`src/rtl/game_tick_scheduler.sv`:
```
// Shared game timebase: one prescaler produces a base tick, and per-channel divisors derive ball and
// paddle clock-enable strobes. These are gated by an IDLE/RUN/SERVE_WAIT/PAUSED state machine.
module game_tick_scheduler #(
  parameter int CLK_HZ       = 50000000,
  parameter int BASE_HZ      = 1000,
  parameter int DIV_W        = 8,
  parameter int BALL_DIV_RST = 10,
  parameter int PAD_DIV_RST  = 5,
  parameter int SERVE_TICKS  = 1000
) (
  input  logic             clock,
  input  logic             reset,
  input  logic             start,
  input  logic             stop,
  input  logic             pause_req,
  input  logic             point_scored,
  input  logic             cfg_valid,
  input  logic             cfg_sel,
  input  logic [DIV_W-1:0] cfg_div,
  output logic             cfg_ready,
  output logic             base_tick,
  output logic             ball_en,
  output logic             paddle_en,
  output logic             serve_done,
  output logic [1:0]       state
);

  localparam int PRESCALE = CLK_HZ / BASE_HZ;
  localparam int P_W      = (PRESCALE > 2) ? $clog2(PRESCALE) : 1;
  localparam int S_W      = (SERVE_TICKS > 1) ? $clog2(SERVE_TICKS) : 1;

  typedef enum logic [1:0] {
    IDLE       = 2'd0,
    RUN        = 2'd1,
    SERVE_WAIT = 2'd2,
    PAUSED     = 2'd3
  } state_t;

  state_t           cur, nxt, ret, ret_nxt;
  logic [P_W-1:0]   p;
  logic [S_W-1:0]   serve_cnt;
  logic [DIV_W-1:0] ball_div, pad_div, ball_cnt, pad_cnt;
  logic             serve_adv, serve_fire, serve_load;
  logic             cfg_wr, ball_adv, pad_adv, ball_clr, pad_clr;

  // A divisor of 0 behaves as 1: the channel fires on every base tick.
  function automatic logic count_done(input logic [DIV_W-1:0] cnt, input logic [DIV_W-1:0] div);
    logic [DIV_W:0] next_cnt;
    next_cnt = {1'b0, cnt} + (DIV_W+1)'(1);
    return (div == '0) || (next_cnt >= {1'b0, div});
  endfunction

  always_comb begin
    nxt        = cur;
    ret_nxt    = ret;
    serve_adv  = 1'b0;
    serve_fire = 1'b0;
    serve_load = 1'b0;
    if (stop) begin
      nxt = IDLE;
    end else begin
      case (cur)
        IDLE:
          if (start) nxt = RUN;
        RUN:
          if (pause_req) begin
            nxt     = PAUSED;
            ret_nxt = RUN;
          end else if (point_scored) begin
            nxt        = SERVE_WAIT;
            serve_load = 1'b1;
          end
        SERVE_WAIT:
          if (pause_req) begin
            nxt     = PAUSED;
            ret_nxt = SERVE_WAIT;
          end else if (base_tick) begin
            serve_adv = 1'b1;
            if (serve_cnt == S_W'(SERVE_TICKS - 1)) begin
              nxt        = RUN;
              serve_fire = 1'b1;
            end
          end
        PAUSED:
          if (!pause_req) nxt = ret;
        default: nxt = IDLE;
      endcase
    end
  end

  always_ff @(posedge clock or posedge reset) begin
    if (reset) begin
      cur        <= IDLE;
      ret        <= RUN;
      serve_cnt  <= '0;
      serve_done <= 1'b0;
    end else begin
      cur        <= nxt;
      ret        <= ret_nxt;
      serve_done <= serve_fire;
      if (serve_load || stop)
        serve_cnt <= '0;
      else if (serve_fire)
        serve_cnt <= '0;
      else if (serve_adv)
        serve_cnt <= serve_cnt + S_W'(1);
    end
  end

  // Prescaler: held at zero in IDLE, frozen while paused.
  always_ff @(posedge clock or posedge reset) begin
    if (reset) begin
      p         <= '0;
      base_tick <= 1'b0;
    end else if (stop || cur == IDLE) begin
      p         <= '0;
      base_tick <= 1'b0;
    end else if (cur == PAUSED) begin
      base_tick <= 1'b0;
    end else begin
      base_tick <= (p == P_W'(PRESCALE - 1));
      p         <= (p == P_W'(PRESCALE - 1)) ? '0 : p + P_W'(1);
    end
  end

  assign cfg_ready = (cur == IDLE) || (cur == PAUSED);
  assign cfg_wr    = cfg_valid && cfg_ready;
  assign ball_adv  = base_tick && (cur == RUN);
  assign pad_adv   = base_tick && ((cur == RUN) || (cur == SERVE_WAIT));
  assign ball_clr  = stop || (cur == IDLE) || serve_load || (cfg_wr && !cfg_sel);
  assign pad_clr   = stop || (cur == IDLE) || (cfg_wr && cfg_sel);

  always_ff @(posedge clock or posedge reset) begin
    if (reset) begin
      ball_div  <= DIV_W'(BALL_DIV_RST);
      pad_div   <= DIV_W'(PAD_DIV_RST);
      ball_cnt  <= '0;
      pad_cnt   <= '0;
      ball_en   <= 1'b0;
      paddle_en <= 1'b0;
    end else begin
      ball_en   <= 1'b0;
      paddle_en <= 1'b0;
      if (cfg_wr && !cfg_sel) ball_div <= cfg_div;
      if (cfg_wr && cfg_sel)  pad_div  <= cfg_div;

      if (ball_clr) begin
        ball_cnt <= '0;
      end else if (ball_adv) begin
        if (count_done(ball_cnt, ball_div)) begin
          ball_cnt <= '0;
          ball_en  <= 1'b1;
        end else begin
          ball_cnt <= ball_cnt + DIV_W'(1);
        end
      end

      if (pad_clr) begin
        pad_cnt <= '0;
      end else if (pad_adv) begin
        if (count_done(pad_cnt, pad_div)) begin
          pad_cnt   <= '0;
          paddle_en <= 1'b1;
        end else begin
          pad_cnt <= pad_cnt + DIV_W'(1);
        end
      end
    end
  end

  assign state = cur;

endmodule

```
`config.mk`:
```
export PLATFORM = ihp-sg13g2
export DESIGN_NAME = game_tick_scheduler
export DESIGN_NICKNAME = d
export VERILOG_FILES = /design/src/rtl/game_tick_scheduler.sv
export SDC_FILE = /design/constraint.sdc
export NUM_CORES = 1
export LEC_CHECK = 0
export BUFFER_PORTS_ARGS = -buffer_cell sg13g2_buf_2
export CORE_MARGIN = 25
export CORE_UTILIZATION = 25
export DETAILED_ROUTE_END_ITERATION = 10
export GPL_ROUTABILITY_DRIVEN = 0
export GPL_TIMING_DRIVEN = 0
export HOLD_SLACK_MARGIN = 0.08
export PLACE_DENSITY = 0.43
export SLEW_MARGIN = 10
export SYNTH_ARGS = -nofsm -noshare
export SYNTH_HDL_FRONTEND = slang
export SYNTH_SLANG_ARGS = --single-unit
export TNS_END_PERCENT = 1
```
`constraint.sdc`:
```
create_clock -name clock -period 1.9 [get_ports clock]
set_clock_uncertainty 0.15 [all_clocks]
set_input_delay 0.57 -clock clock [delete_from_list [all_inputs] [get_ports clock]]
set_output_delay 0.57 -clock clock [all_outputs]
set_load 0.01 [all_outputs]
```
==> impl_metrics.toml, run 1 <==
[detailed_routing]
drt-metal2-wl_um = 8511
viasPerCell = 6.249
wl_metal4_um = 163
wl_metal3_um = 6427
via_count = 3668
firstDrtPassIters = 4
drt-initial-drc-count = 212
antenna_left = 0
drc = 0
wl_per_cell_um = 25.74
routed_wl_um = 15110

[hold_path]
holdCritPathClass = "register to register"

[sta]
setup_viol = 0
worst_hold_slack_ps = 153.1
hold_viol = 0
fin_crit_sh_pct = 93.61
slew_headroom_pct = 85.55
min_period_ps = 1779
drv_fanout = 1
rsz0062_at_grt = "yes"
setup_slack_ps = 121.4
maxSlewViolCount = 0
max_freq_mhz = 562.2
tightest_slew_ps = 362.2

[yosys]
synth_area_mm2 = 0.007488
synthFlopType = "dfrbpq_1"
synth_seq_area_share_pct = 43.18
syn-instance-count = 500
synth_fp_nets = 516
synth_top_cells_by_area = "dfrbpq_1 43%, o21ai_1 5.1%, nor2_1 4.3%, a21oi_1 4.0%, nand2_1 3.6%"
avgSynthCellArea_um2 = 14.98
synth_top_cell_by_area = "dfrbpq_1"
synth_common_cells = "66 x dfrbpq_1, 44 x nor2_1, 42 x o21ai_1"
synth.distinct_cells = 33
ys_ff_latch = 66
synth_top_area_share_pct = 43.18
yosys_warnings = 1
yosysMostFrequentCell = "dfrbpq_1"

[cts]
clk_latency_ps = 290
cts_max_level = 4
cts_root_buffer = "buf_8"
cts_inserted_buffers = 17
ctsHoldBuffers = 0
cts_sinks = 66
ctsLongestPathBuffers = 2
clk_pin_slew_ps = 30
cts_tree = "done"

[power_and_ir_drop]
p_int_w = 0.003496
p_sw_share_pct = 19.45
netSwitchingPower_w = 0.0008445
peakVddDrop_v = 0.007301
p_leak_nw = 1320
p_comb_share_pct = 10.0
p_per_area_mw_per_mm2 = 493.1
pwr-share-clk_pct = 41.9
pwr-share-seq_pct = 48.1

[finish]
layout-drive-gt1-share_pct = 11.58
nNetsFinal = 591
area_growth_pct = 17.59
diodes = 0

[placement]
dp_hpwl_um = 11540
preCtsSetupSlack_ps = -104.3
io_buffers = 20

[setup_path]
start_kind = "register"
critPathMaxFanout = 8
crit_required_ps = 1900
critPathArrivalTime_ps = 1780
end_kind = "register"
cp_cell_sequence = "buf_8 -> buf_1 -> nand3_1 -> and2_1 -> nor3_1 -> nand2_1 -> a221oi_1 -> buf_2 -> nor2_1 -> nor4_2"
slowest_stage = "dfrbpq_1"
worstSetupPathType = "register to register"
critPathTopFamily = "simple AND/OR/NAND/NOR gates"
critical_path.max_stage_delay_ps = 200
path_buf_inv = 3

[job]
drv_cap = 0

[floorplanning]
io-pin-count = 23
die_width_um = 223.1
nWellTaps = 0
core_area_mm2 = 0.02931
die_h_um = 223.1
dieArea_mm2 = 0.04976
start_util_pct = 25.55
rows = 45

[global_route]
grt.total_usage_pct = 4.297
antenna_found_initial = 0
grt_max_degree = 17
grt_pass1_wl_um = 24260
grt_overflow = 0
grt_pass1_vias = 3745

[run_status]
violations = "max-fanout violations"
status = "finished, violations left"
[final cells by class]
type | instances | area [um2]
repair buffers | 56 | 462.7
multi-input cells | 364 | 3700
inverters | 32 | 183.3
flip-flops and latches | 66 | 3235
plain buffers | 38 | 399.2
fillers | 2002 | 20510
clock buffers | 17 | 749.3
clock inverters | 14 | 76.20
[registers in the layout (all words and copies together) (netlist names)]
| register | flops |
|---|---|
| p | 16 |
| serve_cnt | 10 |
| ball_cnt | 8 |
| ball_div | 8 |
| pad_cnt | 8 |
| pad_div | 8 |
| ret | 2 |
| state | 2 |
| ball_en | 1 |
| base_tick | 1 |
| paddle_en | 1 |
| serve_done | 1 |
[worst reg2reg max path, delay by kind of cell (launching register included)]
family	cells	stage delay, ps
buffers and inverters	3	370
DFF	1	200
and+or+nand+nor	6	750
AOI/OAI and AO/OA	1	140
[layer usage]
layer,share of wire (%),vias to the layer above,global-route usage (%)
Metal1,-,1945,-
Metal2,56,1669,10.93
Metal3,43,52,6.707
Metal4,1.1,2,0
Metal5,0.053,-,0
[path summary, 6_finish.rpt]
path                                  start           to  slack, ps  cells past startpoint
worst max-delay path             pad_cnt[0]   pad_cnt[2]        120                     10
worst min-delay path            ball_div[1]  ball_div[1]        150                      2
worst max register to register   pad_cnt[0]   pad_cnt[2]        120                     10
worst min register to register  ball_div[1]  ball_div[1]        150                      2
max in group asynchronous             reset  ball_div[0]        440                      5
min in group asynchronous             reset  ball_cnt[7]        530                      3
[power groups by stage]
stage / clock [W] / combinational [W] / sequential (W)
final: 0.00182 / 0.000435 / 0.00209
after global routing: 0.00193 / 0.000489 / 0.00210
after CTS: 0.00185 / 0.000428 / 0.00209
after detailed placement: 0 / 0.000422 / 0.00210
after global placement: 0 / 0.000406 / 0.00210
after floorplan: 0 / 0.000317 / 0.00208
[metrics by stage]
| stage | cells | setup TNS [ps] | power [W] | util [%] | instance area, um2 |
|---|---|---|---|---|---|
| after detailed placement | 545 | -892.0 | 0.002525 | 26.79 | 7853 |
| after global placement | 520 | -503.4 | 0.002509 | 26.17 | 7671 |
| after floorplan | 500 | 0 | 0.002396 | - | 7490 |
| after CTS | 577 | -22.37 | 0.004366 | 29.65 | 8691 |
| after global routing | 587 | -46.30 | 0.004515 | 30.04 | 8805 |
| final | 587 | 0 | 0.004342 | 30.04 | 8805 |
[placed cells by master (no fill, tap or decap), types with 20 or more instances in the layout]
master and instances:
inv_1 43, a21oi_1 33, nor2_1 44, nand2_1 37, and2_1 20, dfrbpq_1 65, o21ai_1 42, nand3_1 23
buf_1 55, buf_2 29
[kinds of logic (layout without fill, tap and decap cells)]
kind of cell    after synthesis  after routing  synth area share [%]
flops                        66             66                 43.18
compound gates              107            107                 14.41
mux                          14             14                 3.393
buf+inv                      70            157                 7.730
xor+xnor                     20             20                 3.877
simple gates                223            223                 27.41
[what timing repair did]
action / 4_1_cts / 5_1_grt
setup buffers: 1 / 10
resized for setup: 2 / 8
pin swaps: 1 / 7
endpoints found under the setup margin: 9 / 20
No activity file was read; power rests on OpenSTA's default activity.
==> inputs of run 2 (changes only) <==
--- a/config.mk
+++ b/config.mk
@@ -6,13 +6,13 @@
 export NUM_CORES = 1
 export LEC_CHECK = 0
 export BUFFER_PORTS_ARGS = -buffer_cell sg13g2_buf_2
-export CORE_MARGIN = 25
+export CORE_MARGIN = 17
 export CORE_UTILIZATION = 25
 export DETAILED_ROUTE_END_ITERATION = 10
 export GPL_ROUTABILITY_DRIVEN = 0
 export GPL_TIMING_DRIVEN = 0
 export HOLD_SLACK_MARGIN = 0.08
-export PLACE_DENSITY = 0.43
+export PLACE_DENSITY = 0.41
 export SLEW_MARGIN = 10
 export SYNTH_ARGS = -nofsm -noshare
 export SYNTH_HDL_FRONTEND = slang
==> constraint.sdc (replaced) <==
create_clock -name clock -period 1.7 [get_ports clock]
set_clock_uncertainty 0.15 [all_clocks]
set_input_delay 0.51 -clock clock [delete_from_list [all_inputs] [get_ports clock]]
set_output_delay 0.51 -clock clock [all_outputs]
set_load 0.01 [all_outputs]
==> run 2 against run 1 <==
  * The run still ends with max-fanout violations unresolved
  * Routed wire length up 2.5%
  * Setup slack worse by 61 ps
  * Non-clock buffer count up 18
  * Via count up 1.2%
  * Sequential share of layout area down 1.2 points
  * Critical path type unchanged
  * Worst hold slack worse by 2.6 ps
  * Combinational power up 20%
  * Sequential power up 11%
  * Highest routed layer is now Metal4
  * Fmax up 8.5%
  * Largest cell class unchanged
  * Critical path depth up 1
  * Clock power up 13%
  * Final cell count up 3.1%
==> impl_metrics.toml, run 2 (synthesis results as in run 1) <==
[setup_path]
end_kind = "register"
critPathMaxFanout = 8
worstSetupPathType = "register to register"
crit_required_ps = 1720
start_kind = "register"
critPathArrivalTime_ps = 1660

[global_route]
grt.total_usage_pct = 5.146
grt_overflow = 0
antenna_found_initial = 0
grt_max_degree = 17
grt_pass1_vias = 3907
grt_pass1_wl_um = 25140

[detailed_routing]
via_count = 3712
wl_per_cell_um = 25.59
firstDrtPassIters = 4
drc = 0
wl_metal4_um = 138
drt-metal2-wl_um = 8306
drt-initial-drc-count = 144
wl_metal3_um = 7038
routed_wl_um = 15480
viasPerCell = 6.136
antenna_left = 0

[placement]
dp_hpwl_um = 11440
dpl.cell_count = 545
io_buffers = 20

[cts]
cts_sinks = 66
clk_latency_ps = 300
clk_pin_slew_ps = 30
cts_root_buffer = "buf_8"
ctsLongestPathBuffers = 2
ctsHoldBuffers = 0
cts_max_level = 4
cts_inserted_buffers = 17
cts_tree = "done"

[sta]
min_period_ps = 1639
tightest_slew_ps = 300.2
max_freq_mhz = 610.0
setup_viol = 0
rsz0062_at_grt = "yes"
slew_headroom_pct = 88.03
fin_crit_sh_pct = 96.43
drv_fanout = 1
maxSlewViolCount = 0
hold_viol = 0

[finish]
finish.utilization_pct = 31.10
layout-drive-gt1-share_pct = 15.21
diodes = 0
final_common_cell = "buf_1"
largestRegisters = "p x16, serve_cnt x10"
largest_register_ffs = 16
fin_cells = 605
area_growth_pct = 21.76
layout_common_cells = "63 x buf_1, 60 x dfrbpq_1, 43 x inv_1"
regMostFlops = "p"
nNetsFinal = 609

[floorplanning]
nWellTaps = 0
die_width_um = 207.1
io-pin-count = 23
rows = 45
start_util_pct = 25.55
die_h_um = 207.1
core_area_mm2 = 0.02931
dieArea_mm2 = 0.04288

[power_and_ir_drop]
netSwitchingPower_w = 0.0009732
pwr-share-clk_pct = 41.8
peakVddDrop_v = 0.008138
p_sw_share_pct = 19.85
p_comb_share_pct = 10.7
p_per_area_mw_per_mm2 = 537.8
p_leak_nw = 1306
p_int_w = 0.003929
pwr-share-seq_pct = 47.6

[run_status]
status = "finished, violations left"
violations = "max-fanout violations"

[hold_path]
holdCritPathClass = "register to register"

[job]
drv_cap = 0
[run 2: cell types whose count changed in the layout (fill, tap and decap cells not counted), moves of 3 or more]
cell      change
buf_1         +8
nor4_1        -3
nor4_2        +3
dfrbpq_2      +5
buf_2         +6
dfrbpq_1      -5
[run 2: path summary, 6_finish.rpt]
kind                        startpoint     endpoint  depth (start not counted)  slack (ps)
max reg2reg                ball_cnt[1]  ball_cnt[2]                         11          60
min in group asynchronous        reset         p[2]                          4         620
max                        ball_cnt[1]  ball_cnt[2]                         11          60
min                             ret[0]       ret[0]                          2         150
min reg2reg                     ret[0]       ret[0]                          2         150
max in group asynchronous        reset  ball_div[1]                          6         110
[run 2: repair_timing]
item / 4_1_cts / 5_1_grt
pin swaps: 12 / 26
gates resized for setup: 22 / 23
setup endpoints to repair: 35 / 26
hold endpoints to repair: 0 / 0
gates cloned: 0 / 0
setup buffers: 12 / 18
[run 2: metal layers]
metal / part of all wire [%] / GRT usage (%)
Metal2: 54 / 12.12
Metal3: 45 / 8.535
Metal4: 0.89 / 0.3106
Metal5: 0 / 0
[run 2: layout make-up]
cell class / count / area [um2]
Clock inverter: 14 / 76.20
Sequential cell: 66 / 3244
Inverter: 32 / 186.9
Fill cell: 1978 / 20190
Buffer: 37 / 390.1
Multi-Input combinational cell: 364 / 3758
Clock buffer: 17 / 749.3
Timing Repair Buffer: 75 / 713.1
[run 2: metrics by stage]
stage	setup slack [ps]	instance area (um2)	hold WS (ps)	power, W	setup TNS [ps]
floorplan	-22.52	7490	122.6	0.002678	-22.52
global placement	-226.9	7671	141.8	0.002807	-10280
detailed placement	-323.2	7853	141.7	0.002826	-8762
CTS	2.431	8871	150.8	0.004927	0
global route	-68.85	9117	179.2	0.005098	-645.7
finish	60.75	9117	150.5	0.004903	0
[run 2: power groups by stage]
stage	Sequential (W)	Combinational (W)	Clock (W)
after floorplan	0.00232	0.000354	0
after global placement	0.00235	0.000455	0
after detailed placement	0.00235	0.000475	0
after CTS	0.00233	0.000503	0.00209
after global routing	0.00235	0.000588	0.00216
final	0.00233	0.000524	0.00205
[run 2: worst max-delay path, stage by stage (launching register included)]
cell and delay (ps):
dfrbpq_1 170, buf_2 70, buf_2 120, nand4_1 120, buf_2 140, nor3_2 120
xor2_1 90, o21ai_1 150, nand3_1 110, buf_2 110, and2_1 90, o21ai_1 80
==> inputs of run 3 (changes only) <==
--- a/config.mk
+++ b/config.mk
@@ -8,6 +8,7 @@
 export BUFFER_PORTS_ARGS = -buffer_cell sg13g2_buf_2
 export CORE_MARGIN = 17
 export CORE_UTILIZATION = 25
+export CTS_BUF_LIST = sg13g2_buf_8
 export DETAILED_ROUTE_END_ITERATION = 10
 export GPL_ROUTABILITY_DRIVEN = 0
 export GPL_TIMING_DRIVEN = 0
==> run 3 against run 2 <==
  * The flow still finishes with violations (max-fanout violations)
  * Critical path type is now primary input to register
  * Critical path depth decreased by 1
  * Fmax down 0.48%
  * Register-to-register slack about the same
  * Sequential power hardly changed
  * First-iteration DRC count is 11% lower
  * Largest power group unchanged
  * Total power decreased by 17%
  * Routed wire length shrank 0.52%
  * Highest routed layer unchanged
  * Design area fell by 3.8%
==> impl_metrics.toml, run 3 (synthesis results as in run 1) <==
[run_status]
status = "finished, violations left"
violations = "max-fanout violations"

[global_route]
grt_overflow = 0
antenna_found_initial = 0
grt_pass1_vias = 3922
grt_pass1_wl_um = 25070
grt_max_degree = 17
grt.total_usage_pct = 5.103

[floorplanning]
start_util_pct = 25.55
die_width_um = 207.1
io-pin-count = 23
rows = 45
dieArea_mm2 = 0.04288
die_h_um = 207.1
nWellTaps = 0
core_area_mm2 = 0.02931

[setup_path]
crit_required_ps = 1650
worstSetupPathType = "primary input to register"
critical_path.max_stage_delay_ps = 170
cp_cell_sequence = "buf_1 -> nor2b_1 -> o21ai_1 -> and3_1 -> buf_8 -> nand4_1 -> a21o_1 -> buf_4 -> and2_1 -> o21ai_1"
start_kind = "primary input"
slowest_stage = "and3_1"
critPathMaxFanout = 8
critPathArrivalTime_ps = 1600
crit_top_cell = "o21ai_1"
end_kind = "register"

[sta]
max_freq_mhz = 607.1
min_period_ps = 1647
maxSlewViolCount = 0
fin_crit_sh_pct = 96.89
tightest_slew_ps = 312.1
setup_viol = 0
rsz0062_at_grt = "yes"
slew_headroom_pct = 87.55
hold_viol = 0
drv_fanout = 1
worst_hold_slack_ps = 151.1

[finish]
final_common_cell = "dfrbpq_1"
layout_common_cells = "60 x dfrbpq_1, 59 x buf_1, 43 x inv_1"
fillCellCount = 2018
seq_area_mm2 = 0.003244
layout-drive-gt1-share_pct = 15.75
regMostFlops = "p"
fin_cells = 603
area_growth_pct = 17.08
largest_register_ffs = 16
nNetsFinal = 607
largestRegisters = "p x16, serve_cnt x10"
diodes = 0
multiInputGateArea_mm2 = 0.003761

[detailed_routing]
drc = 0
wl_metal3_um = 7073
via_count = 3731
drt-metal2-wl_um = 8129
wl_metal4_um = 198
wl_per_cell_um = 25.54
viasPerCell = 6.187
routed_wl_um = 15400
drt-initial-drc-count = 128
antenna_left = 0
firstDrtPassIters = 4

[cts]
ctsLongestPathBuffers = 2
clk_latency_ps = 230
cts_inserted_buffers = 17
cts_max_level = 4
cts_root_buffer = "buf_8"
cts_sinks = 66
clk_pin_slew_ps = 30
cts_tree = "done"
ctsHoldBuffers = 0

[power_and_ir_drop]
peakVddDrop_v = 0.008127
p_per_area_mw_per_mm2 = 466.9
p_leak_nw = 1315
power_w = 0.004094

[placement]
dpl.cell_count = 545
dp_hpwl_um = 11440
io_buffers = 20

[job]
drv_cap = 0

[hold_path]
holdCritPathClass = "register to register"
==> run 3: changes by cell type in the layout (fill, tap and decap cells not counted), sizes merged <==
cell  previous run  this run
buf            129       127
==> run 3: cell type report <==
| type | count | area share [%] |
|---|---|---|
| Buffer | 37 | 4.532 |
| Clock buffer | 17 | 4.574 |
| Clock inverter | 14 | 0.8692 |
| Inverter | 32 | 2.132 |
| Multi-Input combinational cell | 364 | 42.90 |
| Sequential cell | 66 | 37.00 |
| Timing Repair Buffer | 73 | 7.988 |
==> run 3: path summary, 6_finish.rpt <==
check | from | to | slack, ps | cells after the start
max | pause_req | ball_cnt[2] | 50 | 10
min | ret[0] | ret[0] | 150 | 2
max reg2reg | ball_cnt[1] | ball_cnt[2] | 60 | 11
min reg2reg | ret[0] | ret[0] | 150 | 2
max in group asynchronous | reset | ball_div[0] | 150 | 6
min in group asynchronous | reset | state[0] | 710 | 4
==> run 3: metrics by stage <==
step / utilization (%) / instance area (um2) / TNS, ps / worst slack, ps
6_report: 29.91 / 8767 / 0 / 52.92
3_3_place_gp: 26.17 / 7671 / -10280 / -226.9
2_1_floorplan: - / 7490 / -22.52 / -22.52
5_1_grt: 29.91 / 8767 / -597.5 / -69.14
3_5_place_dp: 26.79 / 7853 / -8762 / -323.2
4_1_cts: 29.08 / 8524 / -1.187 / -1.187
==> run 3: timing repair <==
action | 4_1_cts | 5_1_grt
pin swaps | 12 | 26
endpoints found under the setup margin | 40 | 26
resized for setup | 23 | 26
setup buffers | 12 | 16
==> run 3: per-layer routing <==
| layer | GRT usage (%) | share of wire [%] | vias up |
|---|---|---|---|
| Metal5 | 0 | 0 | - |
| Metal1 | - | - | 1984 |
| Metal2 | 11.83 | 53 | 1710 |
| Metal3 | 8.632 | 46 | 37 |
| Metal4 | 0.2796 | 1.3 | 0 |
==> run 3: power by group <==
group	switching (W)	internal (W)
sequential	0.0000746	0.00226
clock	0.000492	0.000752
combinational	0.000282	0.000236
total	0.000848	0.00324
==> run 3: worst max-delay path: cells and delay by family <==
kind / cells / cell delay, ps
buf+inv: 3 / 310
compound gates: 3 / 350
simple gates: 4 / 420
